==> src/rtl/huffman_pkg.sv <==
// Shared types and constants for the Huffman encoder: sequencer state encoding,
// phase identifiers and the datapath sizing constants used by the engines.
package huffman_pkg;

  typedef enum logic [2:0] {
    ST_IDLE    = 3'd0,
    ST_COUNT   = 3'd1,
    ST_BUILD   = 3'd2,
    ST_CODEGEN = 3'd3,
    ST_ENCODE  = 3'd4,
    ST_ERR     = 3'd5
  } seq_state_t;

  typedef logic [1:0] phase_t;

  localparam phase_t PH_COUNT = 2'd0;
  localparam phase_t PH_TREE  = 2'd1;
  localparam phase_t PH_CGEN  = 2'd2;
  localparam phase_t PH_ENC   = 2'd3;

  localparam int NUM_PHASES  = 4;
  localparam int NUM_SYMBOLS = 128;
  localparam int CNT_W       = 16;
  localparam int TREE_NODES  = 534;

  // Engine phase -> sequencer state that runs it.
  function automatic seq_state_t phase_state(input phase_t ph);
    seq_state_t st;
    case (ph)
      PH_COUNT: st = ST_COUNT;
      PH_TREE:  st = ST_BUILD;
      PH_CGEN:  st = ST_CODEGEN;
      default:  st = ST_ENCODE;
    endcase
    return st;
  endfunction

  // Sequencer state -> phase id reported on a timeout.
  function automatic phase_t state_phase(input seq_state_t st);
    phase_t ph;
    case (st)
      ST_BUILD:   ph = PH_TREE;
      ST_CODEGEN: ph = PH_CGEN;
      ST_ENCODE:  ph = PH_ENC;
      default:    ph = PH_COUNT;
    endcase
    return ph;
  endfunction

  // Successor of a running phase; ENCODE completes back to IDLE.
  function automatic seq_state_t next_phase(input seq_state_t st);
    seq_state_t nx;
    case (st)
      ST_COUNT:   nx = ST_BUILD;
      ST_BUILD:   nx = ST_CODEGEN;
      ST_CODEGEN: nx = ST_ENCODE;
      default:    nx = ST_IDLE;
    endcase
    return nx;
  endfunction

endpackage

==> src/rtl/huffman_phase_sequencer_if.sv <==
// Host and engine handshake bundle of the phase sequencer. The sequencer uses the
// slave view; the host/engine side (or a testbench) uses the master view.
interface huffman_phase_sequencer_if;
  import huffman_pkg::*;

  logic   go;
  logic   abort;
  logic   count_finish;
  logic   build_tree_finish;
  logic   codegen_finish;
  logic   encode_finish;
  logic   count_start;
  logic   build_tree_start;
  logic   codegen_start;
  logic   encode_start;
  logic   busy;
  logic   done;
  logic   error;
  phase_t err_phase;

  modport master (
    output go, abort,
    output count_finish, build_tree_finish, codegen_finish, encode_finish,
    input  count_start, build_tree_start, codegen_start, encode_start,
    input  busy, done, error, err_phase
  );

  modport slave (
    input  go, abort,
    input  count_finish, build_tree_finish, codegen_finish, encode_finish,
    output count_start, build_tree_start, codegen_start, encode_start,
    output busy, done, error, err_phase
  );

endinterface

==> src/rtl/phase_watchdog.sv <==
// Per-phase cycle counter: cleared on phase entry, counts while enabled and flags
// expiry on the last allowed cycle of a phase.
module phase_watchdog #(
  parameter int TIMEOUT_CYC = 4096,
  parameter int TMR_W       = 13
) (
  input  logic clk,
  input  logic reset,
  input  logic clear_i,
  input  logic enable_i,
  output logic expired_o
);

  localparam logic [TMR_W-1:0] LAST_CYC = TMR_W'(TIMEOUT_CYC - 1);

  logic [TMR_W-1:0] timer_q;
  logic [TMR_W-1:0] timer_d;
  logic             at_limit;

  assign at_limit  = (timer_q == LAST_CYC);
  assign expired_o = enable_i && at_limit;

  // Saturate at the limit so a phase stalled by its own finish race cannot wrap.
  always_comb begin
    timer_d = timer_q;
    if (clear_i) begin
      timer_d = '0;
    end else if (enable_i && !at_limit) begin
      timer_d = timer_q + TMR_W'(1);
    end
  end

  always_ff @(posedge clk) begin
    if (!reset) begin
      timer_q <= '0;
    end else begin
      timer_q <= timer_d;
    end
  end

endmodule

==> src/rtl/huffman_phase_sequencer.sv <==
// Top-level Huffman encoder sequencer: walks count -> tree -> codegen -> encode via
// level start / pulse finish handshakes, with a per-phase watchdog and host abort.
module huffman_phase_sequencer
  import huffman_pkg::*;
#(
  parameter int TIMEOUT_CYC = 4096,
  parameter int TMR_W       = 13
) (
  input  logic                       clk,
  input  logic                       reset,
  huffman_phase_sequencer_if.slave   host
);

  seq_state_t state_q;
  seq_state_t state_d;
  phase_t     err_phase_q;
  phase_t     err_phase_d;
  logic       done_q;
  logic       done_d;

  logic [NUM_PHASES-1:0] finish_vec;
  logic [NUM_PHASES-1:0] phase_active;
  logic                  in_phase;
  logic                  cur_finish;
  logic                  wd_clear;
  logic                  wd_expired;

  assign finish_vec = {host.encode_finish, host.codegen_finish,
                       host.build_tree_finish, host.count_finish};

  for (genvar gi = 0; gi < NUM_PHASES; gi++) begin : g_phase
    assign phase_active[gi] = (state_q == phase_state(phase_t'(gi)));
  end

  // Only the running phase's own finish is honoured; the others are masked off.
  assign in_phase   = |phase_active;
  assign cur_finish = |(phase_active & finish_vec);
  assign wd_clear   = (state_d != state_q);

  phase_watchdog #(
    .TIMEOUT_CYC (TIMEOUT_CYC),
    .TMR_W       (TMR_W)
  ) u_watchdog (
    .clk       (clk),
    .reset     (reset),
    .clear_i   (wd_clear),
    .enable_i  (in_phase),
    .expired_o (wd_expired)
  );

  always_ff @(posedge clk) begin
    if (!reset) begin
      state_q     <= ST_IDLE;
      err_phase_q <= PH_COUNT;
      done_q      <= 1'b0;
    end else begin
      state_q     <= state_d;
      err_phase_q <= err_phase_d;
      done_q      <= done_d;
    end
  end

  // Priority inside a phase: abort, then own finish, then watchdog expiry.
  always_comb begin
    state_d     = state_q;
    err_phase_d = err_phase_q;
    done_d      = 1'b0;
    case (state_q)
      ST_IDLE: begin
        if (host.go) begin
          state_d = ST_COUNT;
        end
      end
      ST_COUNT, ST_BUILD, ST_CODEGEN, ST_ENCODE: begin
        if (host.abort) begin
          state_d = ST_IDLE;
        end else if (cur_finish) begin
          state_d = next_phase(state_q);
          done_d  = (state_q == ST_ENCODE);
        end else if (wd_expired) begin
          state_d     = ST_ERR;
          err_phase_d = state_phase(state_q);
        end
      end
      ST_ERR: begin
        if (!host.go && host.abort) begin
          state_d     = ST_IDLE;
          err_phase_d = PH_COUNT;
        end
      end
      default: begin
        state_d     = ST_IDLE;
        err_phase_d = PH_COUNT;
      end
    endcase
  end

  always_comb begin
    host.count_start      = phase_active[PH_COUNT];
    host.build_tree_start = phase_active[PH_TREE];
    host.codegen_start    = phase_active[PH_CGEN];
    host.encode_start     = phase_active[PH_ENC];
    host.busy             = in_phase;
    host.done             = done_q;
    host.error            = (state_q == ST_ERR);
    host.err_phase        = err_phase_q;
  end

endmodule

==> src/flat_wrapper.sv <==
// flat-port wrapper written by rule: the top's interface ports become plain ports
module huffman_phase_sequencer_flat import huffman_pkg::*;
#(
  parameter int TIMEOUT_CYC = 4096,
  parameter int TMR_W       = 13
)
  (clk, reset, host_go, host_abort, host_count_finish, host_build_tree_finish, host_codegen_finish, host_encode_finish, host_count_start, host_build_tree_start, host_codegen_start, host_encode_start, host_busy, host_done, host_error, host_err_phase);
  huffman_phase_sequencer_if host_i ();
  input  logic clk;
  input  logic reset;
  input wire logic [$bits(host_i.go)-1:0] host_go;
  input wire logic [$bits(host_i.abort)-1:0] host_abort;
  input wire logic [$bits(host_i.count_finish)-1:0] host_count_finish;
  input wire logic [$bits(host_i.build_tree_finish)-1:0] host_build_tree_finish;
  input wire logic [$bits(host_i.codegen_finish)-1:0] host_codegen_finish;
  input wire logic [$bits(host_i.encode_finish)-1:0] host_encode_finish;
  output wire logic [$bits(host_i.count_start)-1:0] host_count_start;
  output wire logic [$bits(host_i.build_tree_start)-1:0] host_build_tree_start;
  output wire logic [$bits(host_i.codegen_start)-1:0] host_codegen_start;
  output wire logic [$bits(host_i.encode_start)-1:0] host_encode_start;
  output wire logic [$bits(host_i.busy)-1:0] host_busy;
  output wire logic [$bits(host_i.done)-1:0] host_done;
  output wire logic [$bits(host_i.error)-1:0] host_error;
  output wire logic [$bits(host_i.err_phase)-1:0] host_err_phase;
  assign host_i.go = host_go;
  assign host_i.abort = host_abort;
  assign host_i.count_finish = host_count_finish;
  assign host_i.build_tree_finish = host_build_tree_finish;
  assign host_i.codegen_finish = host_codegen_finish;
  assign host_i.encode_finish = host_encode_finish;
  assign host_count_start = host_i.count_start;
  assign host_build_tree_start = host_i.build_tree_start;
  assign host_codegen_start = host_i.codegen_start;
  assign host_encode_start = host_i.encode_start;
  assign host_busy = host_i.busy;
  assign host_done = host_i.done;
  assign host_error = host_i.error;
  assign host_err_phase = host_i.err_phase;
  huffman_phase_sequencer #(.TIMEOUT_CYC(TIMEOUT_CYC), .TMR_W(TMR_W)) u_core (.clk(clk), .reset(reset), .host(host_i));
endmodule
==> config.mk <==
export PLATFORM = ihp-sg13g2
export DESIGN_NAME = huffman_phase_sequencer_flat
export DESIGN_NICKNAME = d
export VERILOG_FILES = /design/src/rtl/huffman_pkg.sv /design/src/rtl/huffman_phase_sequencer_if.sv /design/src/rtl/phase_watchdog.sv /design/src/rtl/huffman_phase_sequencer.sv /design/src/flat_wrapper.sv
export SDC_FILE = /design/constraint.sdc
export NUM_CORES = 1
export LEC_CHECK = 0
export ABC_CLOCK_PERIOD_IN_PS = 3000
export CORE_MARGIN = 18
export CORE_UTILIZATION = 40
export DETAILED_ROUTE_END_ITERATION = 8
export DONT_BUFFER_PORTS = 1
export HOLD_SLACK_MARGIN = 0.03
export PLACE_DENSITY = 0.54
export SYNTH_ARGS = -nofsm -noshare
export SYNTH_HDL_FRONTEND = slang
export SYNTH_SLANG_ARGS = --single-unit
==> constraint.sdc <==
create_clock -name clk -period 3 [get_ports clk]
set_clock_uncertainty 0.05 [all_clocks]
set_input_delay 0.3 -clock clk [delete_from_list [all_inputs] [get_ports clk]]
set_output_delay 0.3 -clock clk [all_outputs]
set_load 0.01 [all_outputs]
==> After elaboration in Yosys (flattened, before gate mapping) <==
Cells that the tools add are included.
{ "op_classes": {"add_sub_neg": 1, "n_eq_ne": 11, "n_mux": 13, "n_bitwise": 5, "reduce_logical": 11} }
{ "op_table": {"columns": ["cell", "count"], "rows": [
  ["$pmux W3 S3", 2],
  ["$mux W3", 5],
  ["$add A13 B1 Y13 const B", 1],
  ["$eq A13 B12 Y1 const B", 1],
  ["$pmux W2 S3", 2],
  ["$reduce_or A4 Y1", 3],
  ["$mux W2", 4],
  ["$eq A3 B2 Y1 const B", 2],
  ["$eq A3 B3 Y1 const B", 2],
  ["$reduce_and A5 Y1", 1],
  ["$and A4 B4 Y4", 1],
  ["$ne A2 B1 Y1 const B", 2],
  ["$ne A2 B2 Y1 const B", 2],
  ["$not A1 Y1", 4],
  ["$eq A3 B1 Y1 const B", 1],
  ["$logic_and A1 B1 Y1", 3],
  ["$logic_not A3 Y1", 1],
  ["$ne A3 B3 Y1", 1],
  ["$logic_not A1 Y1", 2],
  ["$reduce_or A2 Y1", 1]
]} }
{ "word_totals": {"ff_bits": 19, "inputBits": 8} }

==> Longest topological paths before layout <==
Gate-level depths: netlist (run 1).
{ "logic_depth": {"ltp_word": 9, "depth_mapped": 8, "ltp_nobuf": 6} }

==> By module <==
A second synthesis (run 1) with hierarchy kept.
{ "unflattened": {"hier_cells": 171, "area_unflattened_um2": 2405.9} }
{ "by_module_without_submodules": {"columns": ["mod", "instances", "cells_each", "area_each_um2"], "rows": [
  ["phase_watchdog", 1, 77, 1253.8],
  ["huffman_phase_sequencer", 1, 94, 1152.1]
]} }

==> Worst setup path before layout (run 1) <==
No wires, ideal clock.
{ "synth_path": {"path_kind": "flip-flop to flip-flop", "from": "reg u_core.state_q[0]", "to": "reg u_core.u_watchdog.timer_q[0]", "setup_ns": 0.116, "arrival_time_ns": 1.214, "required_ns": 2.834, "path_slack_ns": 1.620, "stages_incl_launch_ff": 8, "synth_period_minus_slack_ns": 1.380, "path_cell_list": "dfrbpq_1 -> buf_8 -> o21ai_1 -> nand2_2 -> or4_1 -> a221oi_1 -> buf_2 -> and2_1"} }
{ "synth_via": {"elab_chain_cells": 9, "word_cells_on_any_way": 20, "classes_between": "6 x eq/ne; 7 x mux; 1 x bitwise; 6 x reduce/logical"} }
{ "synth_rtl": {"columns": ["item", "line_no", "text"], "rows": [
  ["start: declaration", "huffman_phase_sequencer.sv:14", "seq_state_t state_q;"],
  ["start signal: assignment", "huffman_phase_sequencer.sv:57", "state_q <= state_d;"],
  ["$eq A3 B1 Y1, or another cell as far along", "huffman_pkg.sv:53, huffman_phase_sequencer.sv:32, huffman_phase_sequencer.sv:68", null],
  ["$reduce_or A4 Y1", "huffman_phase_sequencer.sv:36, huffman_phase_sequencer.sv:68", null],
  ["$logic_and A1 B1 Y1", "phase_watchdog.sv:21", "assign expired_o = enable_i && at_limit;"],
  ["$mux W3", "huffman_phase_sequencer.sv:80", "end else if (wd_expired) begin"],
  ["$mux W3", "huffman_phase_sequencer.sv:77", "end else if (cur_finish) begin"],
  ["$mux W3", "huffman_phase_sequencer.sv:75", "if (host.abort) begin"],
  ["$pmux W3 S3", "huffman_phase_sequencer.sv:68", "case (state_q)"],
  ["$ne A3 B3 Y1", "huffman_phase_sequencer.sv:38", "assign wd_clear = (state_d != state_q);"],
  ["$reduce_or A2 Y1 (no source line)", null, null],
  ["end signal: assignment", "phase_watchdog.sv:37", "timer_q <= timer_d;"],
  ["end: declaration", "phase_watchdog.sv:16", "logic [TMR_W-1:0] timer_q;"]
]} }
Parallel ways exist; a longest one is shown, timed or not.
A chain may end at the register's enable or synchronous reset.

==> Worst setup path after layout (run 1) <==
{ "layout_path": {"from": "reg u_core.state_q[0]", "to": "reg u_core.u_watchdog.timer_q[6]"} }
The elaborated chain is that of the path after synthesis.

==> results of run 1 <==
[cell families (layout without fill, tap and decap cells)]
group,Yosys count,after routing
compound gates,30,30
xor+xnor,7,7
buf+inv,18,23
flops,19,19
mux,5,5
other cells,1,19
simple gates,79,79
[power groups by stage]
| stage | combinational, mW | sequential, mW | clock, mW |
|---|---|---|---|
| 2_1_floorplan | 0.0240 | 0.349 | 0 |
| 3_3_place_gp | 0.0263 | 0.349 | 0 |
| 3_5_place_dp | 0.0260 | 0.349 | 0 |
| 4_1_cts | 0.0262 | 0.345 | 0.126 |
| 5_1_grt | 0.0296 | 0.345 | 0.136 |
| 6_report | 0.0266 | 0.345 | 0.122 |
[layout make-up]
class                   count  area [sq um]  area share
multi-input cells         121          1286      0.5072
flip-flops and latches     19         930.8      0.3670
tie cells                  19         137.9     0.05436
clock buffers               5         72.58     0.02861
inverters                  11         59.88     0.02361
repair buffers              6         43.55     0.01717
clock inverters             1         5.443    0.002146
[through the flow]
stage                     instance area, sq um    util
after floorplan                           2484       -
after detailed placement                  2459  0.4261
final                                     2537  0.4396
after global routing                      2537  0.4396
after global placement                    2459  0.4261
after CTS                                 2537  0.4396
[layer usage]
layer / track usage / routed length (microns)
Metal2: 0.1273 / 2205
Metal4: 0.001534 / 148
Metal5: 0 / 0
Metal3: 0.06475 / 1769
[sequential cells by signal, summed over array words and instances (netlist names)]
signal,flops
u_core.u_watchdog.timer_q,13
u_core.host.done,1
u_core.state_q,3
u_core.host.err_phase,2
[cell usage after synthesis (all sizes together), types with 6 or more instances]
| library cell | count | area [sq um] |
|---|---|---|
| inv | 11 | 59.88 |
| nand3 | 6 | 54.43 |
| and3 | 7 | 88.91 |
| dfrbpq | 19 | 930.8 |
| a21oi | 14 | 127.0 |
| and2 | 15 | 136.1 |
| o21ai | 10 | 90.72 |
| nand2 | 10 | 76.20 |
| buf | 7 | 68.95 |
[worst max-delay path: cells and delay by family (launching register included)]
kind / cells / cell delay [ns]
and+or+nand+nor: 3 / 0.51
DFF: 1 / 0.22
buffers and inverters: 2 / 0.37
AOI/OAI and AO/OA: 2 / 0.64
[final timing paths]
kind	to	slack (ns)	cells past startpoint
hold reg to reg	u_core.u_watchdog.timer_q[12]$_SDFFE_PP0P_	0.26	1
hold / removal	u_core.state_q[1]$_SDFF_PN0_	0.12	1
setup / recovery	u_core.u_watchdog.timer_q[6]$_SDFFE_PP0P_	1.09	7
setup reg to reg	u_core.u_watchdog.timer_q[6]$_SDFFE_PP0P_	1.09	7
[cells in the final DEF, fill, tap and decap left out]
cell type  synthesis  final
a21o_1             2      2
a21oi_1           14     14
a221oi_1           2      2
a22oi_1            2      2
and2_1            15     15
and3_1             7      7
and4_1             4      4
buf_1              5      6
buf_4              0      5
dfrbpq_1          19     19
inv_1             11     12
mux2_1             5      5
nand2_1            9      9
nand2_2            1      1
nand2b_1           3      3
nand3_1            6      6
nand3b_1           5      5
nand4_1            5      5
nor2_1             5      5
nor2b_1            3      3
nor3_1             3      3
nor4_1             4      4
nor4_2             1      1
o21ai_1           10     10
or2_1              5      5
or3_1              2      2
or4_1              1      1
tiehi              1     19
xnor2_1            2      2
xor2_1             5      5
==> results.ini, run 1 <==
[yosys]
netlist_area_sq_um = 2353
synth_seq_cells = 19
syn_area_per_cell_sq_um = 14.80
synth_cell_type_count = 31
synth_compound_area_frac = 0.1249
yosys_warnings = 1
synthMuxAreaShare = 0.03855
synth_xor_xnor_area_share = 0.04318
synth_comb_area_leader = simple AND/OR/NAND/NOR gates
synth_cells = 159
ys.flop_type = dfrbpq_1
synth_simple_gate_area_frac = 0.3400
ys_seq_area_frac = 0.3955

[drt]
wire_per_inst_microns = 22.65
drt-vias-per-instance = 6.291
drtAntennaViolNets = 0
via_count = 1145
drt-total-wl_mm = 4.122
dr.pass1.iters = 4
drc_errors = 0
drtIter0Drc = 95

[die]
die_width_microns = 112.7
ioPinCount = 17
row_count = 20
die_h_microns = 112.7
core_sq_um = 5770
die-area_sq_um = 12700
initial_core_util = 0.4079
n_tap_cell = 0

[clock_tree]
ctsRootBufferMaster = buf_4
cts_tree = built
clock_latency_ns = 0.19
cts_resized = 0
cts_htree_levels = 2
clock_sinks = 19
postCtsSetupBuffers = 0
cts_made_buffers = 5
cts.path.max_buffers = 2
cts_hold_buf = 0
clk_pin_slew_ns = 0.04

[pwr]
vdd.ir_drop.worst_mv = 1.152
total_power_mw = 0.4932
p_switching_mw = 0.07765
p_int_mw = 0.4153
swShare = 0.1574
power_density_nw_per_um2 = 194.4
power.share.clock = 0.246
seq_power_share = 0.700
leakage_nw = 206.9
comb_power_share = 0.054

[critical_path]
required_ns = 3.02
cp_common_cell = buf_1
r2r_start = u_core.state_q[0]$_SDFF_PN0_
worst-path-max-fanout = 7
crit_path_max_incr_delay_ns = 0.36
start_kind = flop
critPathKind = reg2reg
critPathLaunch = u_core.state_q[0]$_SDFF_PN0_
path_cells = buf_1 > o21ai_1 > nand2_2 > or4_1 > a221oi_1 > buf_1 > and3_1
arrival_ns = 1.93
end_kind = flop
cp_slowest_cell = a221oi_1

[timing]
holdWs_ns = 0.1235
timing.final.hold_violations = 0
relSlewSlack = 0.8374
finalSetupViolCount = 0
finalSetupTns_ns = 0
slew_viol_final = 0
fin_crit_ns = 1.915
fin_crit_sh = 0.6383
tightest_slew_ns = 0.4078
fmax_ghz = 0.5222
setup_slack_ns = 1.085
drv_fanout = 0
rsz0062_at_grt = false

[min_path]
worstHoldPathType = in2reg
hold_start = host_abort

[finish]
final_cells = 182
antenna_cells = 0
num-nets-final = 191
drive_gt1_frac = 0.03846
fillers = 370
syn2layout_area_growth_pct = 7.787

[global_routing]
grt_pass1_wl_mm = 6.595
gr-usage-all-layers = 0.04633
grt_pass1_vias = 1117
grt_max_degree = 11
antenna_found_initial = 0
grt_overflow = 0

[placement]
hpwl_mm = 3.213
dp_slack_ns = 1.118
gp_congestion = 0.4412
portBuffers = 0
placed_cells = 176

[flow_run]
cap_violations = 0

[outcome]
status = finished, final reports clean

No activity file was read; power rests on OpenSTA's default activity.
==> inputs of run 2 (changes only) <==
Settings changed: ABC_AREA set to 1, ABC_CLOCK_PERIOD_IN_PS 3000 to 1690, PLACE_DENSITY 0.54 to 0.57.
Clock period 3 ns to 1.69 ns, I/O delays scaled along.
==> results.ini, run 2 <==
[outcome]
status = finished, final reports clean

[drt]
wire_per_inst_microns = 18.06  ; -20%
via_count = 973  ; -15%
dr.pass1.iters = 4  ; unchanged
drt-vias-per-instance = 5.259  ; -16%
drc_errors = 0  ; unchanged
drtIter0Drc = 29  ; -69%
drt-total-wl_mm = 3.341  ; -19%
wl_metal2_mm = 1.820  ; -17%
wl_metal3_mm = 1.425  ; -19%
drtAntennaViolNets = 0  ; unchanged
wl_metal4_microns = 94  ; -36%

[finish]
regArea_sq_um = 936.2  ; +0.58%
largest-register = u_core.u_watchdog.timer_q
syn2layout_area_growth_pct = 15.04
num-nets-final = 194  ; +1.6%
fillers = 337  ; -8.9%
final_cell_mix = 29 x nand2_1, 19 x tiehi, 16 x inv_1, 16 x dfrbpq_1, 13 x nor2_1
antenna_cells = 0  ; unchanged
drive_gt1_frac = 0.2054  ; +0.1669
largest_reg_flops = 13  ; unchanged
final_cells = 185  ; +1.6%
multi_input_area_sq_um = 1065  ; -17%
design_area_sq_um = 2442  ; -3.7%
final_common_cell = nand2_1

[pwr]
vdd.ir_drop.worst_mv = 4.362  ; +280%
leakage_nw = 178.0  ; -14%
power_density_nw_per_um2 = 363.7  ; +87%
power.share.clock = 0.239  ; -0.007
seq_power_share = 0.699  ; about the same
comb_power_share = 0.062  ; +0.008
p_switching_mw = 0.1406  ; +81%
total_power_mw = 0.8882  ; +80%
p_int_mw = 0.7475  ; +80%
swShare = 0.1583  ; +0.0008254

[die]
core_sq_um = 5206  ; -9.8%
die_width_microns = 108.9  ; -3.4%
initial_core_util = 0.4078  ; about the same
die-area_sq_um = 11850  ; -6.7%
row_count = 19  ; -5.0%
ioPinCount = 17  ; unchanged
n_tap_cell = 0  ; unchanged
die_h_microns = 108.9  ; -3.4%

[timing]
finalSetupViolCount = 0  ; unchanged
holdWs_ns = 0.04301  ; -0.08046 ns
tightest_slew_ns = 0.1900  ; -0.2178 ns
fin_crit_ns = 1.540  ; -0.3754 ns
relSlewSlack = 0.9242  ; +0.08687
drv_fanout = 0  ; unchanged
timing.final.hold_violations = 0  ; unchanged
slew_viol_final = 0  ; unchanged
fmax_ghz = 0.6495  ; +24%
fin_crit_sh = 0.9110  ; +0.2727

[clock_tree]
cts_made_buffers = 5  ; unchanged
cts_htree_levels = 2  ; unchanged
cts_tree = built
clk_pin_slew_ns = 0.04  ; about the same
clock_sinks = 19  ; unchanged
clock_latency_ns = 0.19  ; about the same
cts.path.max_buffers = 2  ; unchanged
ctsRootBufferMaster = buf_4

[yosys]
synth_cells = 150  ; -5.7%
yosysMostFrequentCell = nand2_1
synth_seq_cells = 19  ; unchanged
netlist_top_cells_count = 30 x nand2_1, 19 x dfrbpq_1, 15 x inv_1
netlist_area_sq_um = 2123  ; -9.8%
synth_cell_type_count = 25  ; -19%
synth_top_cell_area_share = 0.4385  ; +0.04293
synth_area_leaders = dfrbpq_1 44%, nand2_1 10%, nor2b_2 6.0%, a21oi_1 4.7%, nor2_1 4.4%
ys_seq_area_frac = 0.4385  ; +0.04293
yosys_warnings = 1  ; unchanged
syn_area_per_cell_sq_um = 14.15  ; -4.4%
ys.flop_type = dfrbpq_1
yosys.area.top_type = dfrbpq_1

[global_routing]
grt_pass1_vias = 976  ; -13%
grt_pass1_wl_mm = 5.652  ; -14%
gr-usage-all-layers = 0.04276  ; -0.003563
grt_max_degree = 9  ; -2
grt_overflow = 0  ; unchanged
antenna_found_initial = 0  ; unchanged

[placement]
portBuffers = 0  ; unchanged
gp_congestion = 0.4723  ; +7.0%
dpl_cell_area_sq_um = 2290  ; -6.9%
hpwl_mm = 2.638  ; -18%
placed_cells = 175  ; -0.57%

[critical_path]
end_kind = flop
arrival_ns = 1.56  ; -0.37 ns
start_kind = flop
worst-path-max-fanout = 5  ; -2
required_ns = 1.71  ; -1.31 ns
critPathKind = reg2reg

[flow_run]
cap_violations = 0  ; unchanged

[min_path]
worstHoldPathType = in2reg

run 2: layout make-up:
type                       instances  share of cell area
tie                               19             0.05646
multi-input combinational        111              0.4361
timing repair buffer              13             0.05126
sequential                        19              0.3834
clock buffer                       5             0.02972
inverter                          17             0.04086
clock inverter                     1            0.002229
run 2: metal layers:
metal,vias to the layer above,GRT usage,part of all wire
Metal3,16,0.06354,0.43
Metal4,0,0,0.028
Metal1,539,-,-
Metal5,-,0,0
Metal2,418,0.1144,0.54
run 2: per-stage QoR:
stage / util / setup TNS, ns / worst slack [ns]
3_3_place_gp: 0.4399 / 0 / 0.08562
5_1_grt: 0.4692 / -0.00006684 / -0.00006684
4_1_cts: 0.4580 / 0 / 0.07734
2_1_floorplan: - / 0 / 0.2628
6_report: 0.4692 / 0 / 0.1505
3_5_place_dp: 0.4399 / 0 / 0.09473
run 2: final timing paths:
kind	end	from	slack, ns	cells past startpoint
max	u_core.u_watchdog.timer_q[2]$_SDFFE_PP0P_	u_core.state_q[2]$_SDFF_PN0_	0.15	15
min reg2reg	u_core.u_watchdog.timer_q[3]$_SDFFE_PP0P_	u_core.u_watchdog.timer_q[3]$_SDFFE_PP0P_	0.30	2
min	u_core.state_q[2]$_SDFF_PN0_	reset	0.04	2
max reg2reg	u_core.u_watchdog.timer_q[2]$_SDFFE_PP0P_	u_core.state_q[2]$_SDFF_PN0_	0.15	15
run 2: logic make-up (layout without fill, tap and decap cells):
family / Yosys count / after routing / share of synthesized area
xor gates and xnor gates: 8 / 8 / 0.05470
and+or+nand+nor: 87 / 87 / 0.3727
other: 1 / 19 / 0.003419
DFF: 19 / 19 / 0.4385
buffers and inverters: 19 / 36 / 0.06154
AOI/OAI and AO/OA: 16 / 16 / 0.06921
run 2: critical path, stage by stage, from the launching register on:
cell and delay [ns]:
dfrbpq_2 0.22, inv_4 0.05, nand2_2 0.05, nor2_1 0.05
nand2_1 0.05, nand3_1 0.17, buf_1 0.11, nor2_1 0.10
nand2_1 0.07, nand2_1 0.04, nand2_1 0.07, nand2_1 0.06
xnor2_1 0.10, nand2_2 0.07, buf_2 0.11, nor2b_1 0.06
run 2: what timing repair did:
action | 4_1_cts | 5_1_grt
setup endpoints to repair | 0 | 13
gates resized for setup | 0 | 9
hold buffers | 1 | 1
endpoints found under the hold margin | 2 | 1
setup buffers | 0 | 2
run 2: power by group through the flow:
stage	Sequential (mW)	Combinational (mW)	Clock, mW
after floorplan	0.626	0.0424	0
after detailed placement	0.627	0.0484	0
final	0.621	0.0552	0.212
after global placement	0.627	0.0485	0
after global routing	0.621	0.0625	0.237
after CTS	0.620	0.0503	0.223
==> inputs of run 3 (changes only) <==
Settings changed: ABC_AREA 1 to 0, PLACE_DENSITY 0.57 to 0.56.
==> results.ini, run 3 (synthesis results as in run 1) <==
[outcome]
status = finished, final reports clean

[global_routing]
grt_pass1_wl_mm = 6.782  ; +20%
grt_max_degree = 10  ; +1
grt_overflow = 0  ; unchanged
antenna_found_initial = 0  ; unchanged
gr-usage-all-layers = 0.04922  ; +0.006453
grt_pass1_vias = 1114  ; +14%

[pwr]
swShare = 0.1497  ; -0.008575
power.share.clock = 0.237  ; -0.002
p_switching_mw = 0.1303  ; -7.3%
p_int_mw = 0.7400  ; -1.0%
seq_power_share = 0.704  ; +0.005
leakage_nw = 205.7  ; +16%
comb_power_share = 0.059  ; -0.003
power_density_nw_per_um2 = 335.7  ; -7.7%
vdd.ir_drop.worst_mv = 2.327  ; -47%

[drt]
drtIter0Drc = 101  ; +250%
wire_per_inst_microns = 22.43  ; +24%
via_count = 1171  ; +20%
wl_metal3_mm = 1.724  ; +21%
wl_metal2_mm = 2.211  ; +21%
drt-total-wl_mm = 4.216  ; +26%
dr.pass1.iters = 4  ; unchanged
drt-vias-per-instance = 6.229  ; +18%
drc_errors = 0  ; unchanged
drtAntennaViolNets = 0  ; unchanged
wl_metal4_microns = 280  ; +200%

[critical_path]
worst-path-max-fanout = 8  ; +3
arrival_ns = 1.50  ; -0.06 ns
cp_slowest_cell = or4_1
required_ns = 1.71  ; about the same
crit_path_max_incr_delay_ns = 0.22  ; about the same
critPathKind = reg2reg
end_kind = flop
path_cells = buf_1 > nand3b_1 > a21oi_1 > or4_1 > a221oi_1 > buf_2 > buf_2 > and3_1
start_kind = flop
cp_common_cell = buf_2
cp_top_family = simple AND/OR/NAND/NOR gates
path_buf_inv = 3  ; unchanged

[clock_tree]
cts.path.max_buffers = 2  ; unchanged
cts_resized = 0  ; unchanged
cts_htree_levels = 2  ; unchanged
ctsRootBufferMaster = buf_4
postCtsSetupBuffers = 0  ; unchanged
cts_hold_buf = 1  ; unchanged
clock_latency_ns = 0.18  ; about the same
clock_sinks = 19  ; unchanged
cts_made_buffers = 5  ; unchanged
clk_pin_slew_ns = 0.04  ; about the same
cts_tree = built

[finish]
drive_gt1_frac = 0.04787  ; -0.1575
largest_reg_flops = 13  ; unchanged
final_cells = 188  ; +1.6%
largest-register = u_core.u_watchdog.timer_q
antenna_cells = 0  ; unchanged
final_util = 0.4494  ; -0.01978
num-nets-final = 197  ; +1.5%
syn2layout_area_growth_pct = 10.18
final_cell_mix = 19 x dfrbpq_1, 19 x tiehi, 15 x and2_1

[placement]
portBuffers = 0  ; unchanged
hpwl_mm = 3.405  ; +29%
gp_congestion = 0.4454  ; -5.7%
placed_cells = 181  ; +3.4%

[timing]
fin_crit_sh = 0.8778  ; -0.03313
finalSetupTns_ns = 0  ; unchanged
drv_fanout = 0  ; unchanged
slew_viol_final = 0  ; unchanged
fin_crit_ns = 1.484  ; -0.05599 ns
finalSetupViolCount = 0  ; unchanged
tightest_slew_ns = 0.2734  ; +0.08343 ns
rsz0062_at_grt = false
timing.final.hold_violations = 0  ; unchanged
relSlewSlack = 0.8909  ; -0.03327
fmax_ghz = 0.6741  ; +3.8%

[die]
die_h_microns = 112.7  ; +3.5%
n_tap_cell = 0  ; unchanged
row_count = 20  ; +1
die_width_microns = 112.7  ; +3.5%
ioPinCount = 17  ; unchanged
initial_core_util = 0.4079  ; about the same
core_sq_um = 5770  ; +11%
die-area_sq_um = 12700  ; +7.2%

[flow_run]
cap_violations = 0  ; unchanged

[min_path]
worstHoldPathType = in2reg

run 3: per-stage QoR:
step	hold slack, ns	area [sq um]	worst slack (ns)	total power [mW]
6_report	0.1097	2593	0.2065	0.8705
2_1_floorplan	0.2203	2484	0.3102	0.6614
3_3_place_gp	0.1903	2498	0.2449	0.6676
4_1_cts	0.1069	2593	0.2248	0.8792
3_5_place_dp	0.1956	2498	0.2413	0.6684
5_1_grt	0.1040	2593	0.06729	0.9056
run 3: tightest hold or removal path, delay by kind of cell:
kind	cells	cell delay (ns)
compound gates	1	0.06
simple gates	2	0.08
run 3: cell type report:
| class | instances | area [sq um] |
|---|---|---|
| clock buffers | 5 | 72.58 |
| clock inverters | 1 | 5.443 |
| fillers | 359 | 3177 |
| inverters | 11 | 59.88 |
| multi-input cells | 121 | 1286 |
| flip-flops and latches | 19 | 930.8 |
| tie cells | 19 | 137.9 |
| repair buffers | 12 | 99.79 |
run 3: final timing paths:
check                                        startpoint                                          to  slack (ns)  depth (start not counted)
min                                          host_abort                u_core.state_q[2]$_SDFF_PN0_        0.11                          3
max                        u_core.state_q[0]$_SDFF_PN0_   u_core.u_watchdog.timer_q[6]$_SDFFE_PP0P_        0.21                          8
max reg2reg                u_core.state_q[0]$_SDFF_PN0_   u_core.u_watchdog.timer_q[6]$_SDFFE_PP0P_        0.21                          8
min reg2reg  u_core.u_watchdog.timer_q[12]$_SDFFE_PP0P_  u_core.u_watchdog.timer_q[12]$_SDFFE_PP0P_        0.26                          1
run 3: power groups by stage:
| stage | Sequential (mW) | Combinational, mW | Clock (mW) |
|---|---|---|---|
| 5_1_grt | 0.612 | 0.0583 | 0.235 |
| 2_1_floorplan | 0.619 | 0.0427 | 0 |
| 3_3_place_gp | 0.619 | 0.0482 | 0 |
| 3_5_place_dp | 0.620 | 0.0489 | 0 |
| 6_report | 0.613 | 0.0517 | 0.206 |
| 4_1_cts | 0.612 | 0.0510 | 0.216 |
run 3: metal layers:
metal,up-vias,part of all wire,GRT usage
Metal2,516,0.52,0.1334
Metal5,-,0,0
Metal4,0,0.066,0.002684
Metal3,40,0.41,0.06935
Metal1,615,-,-
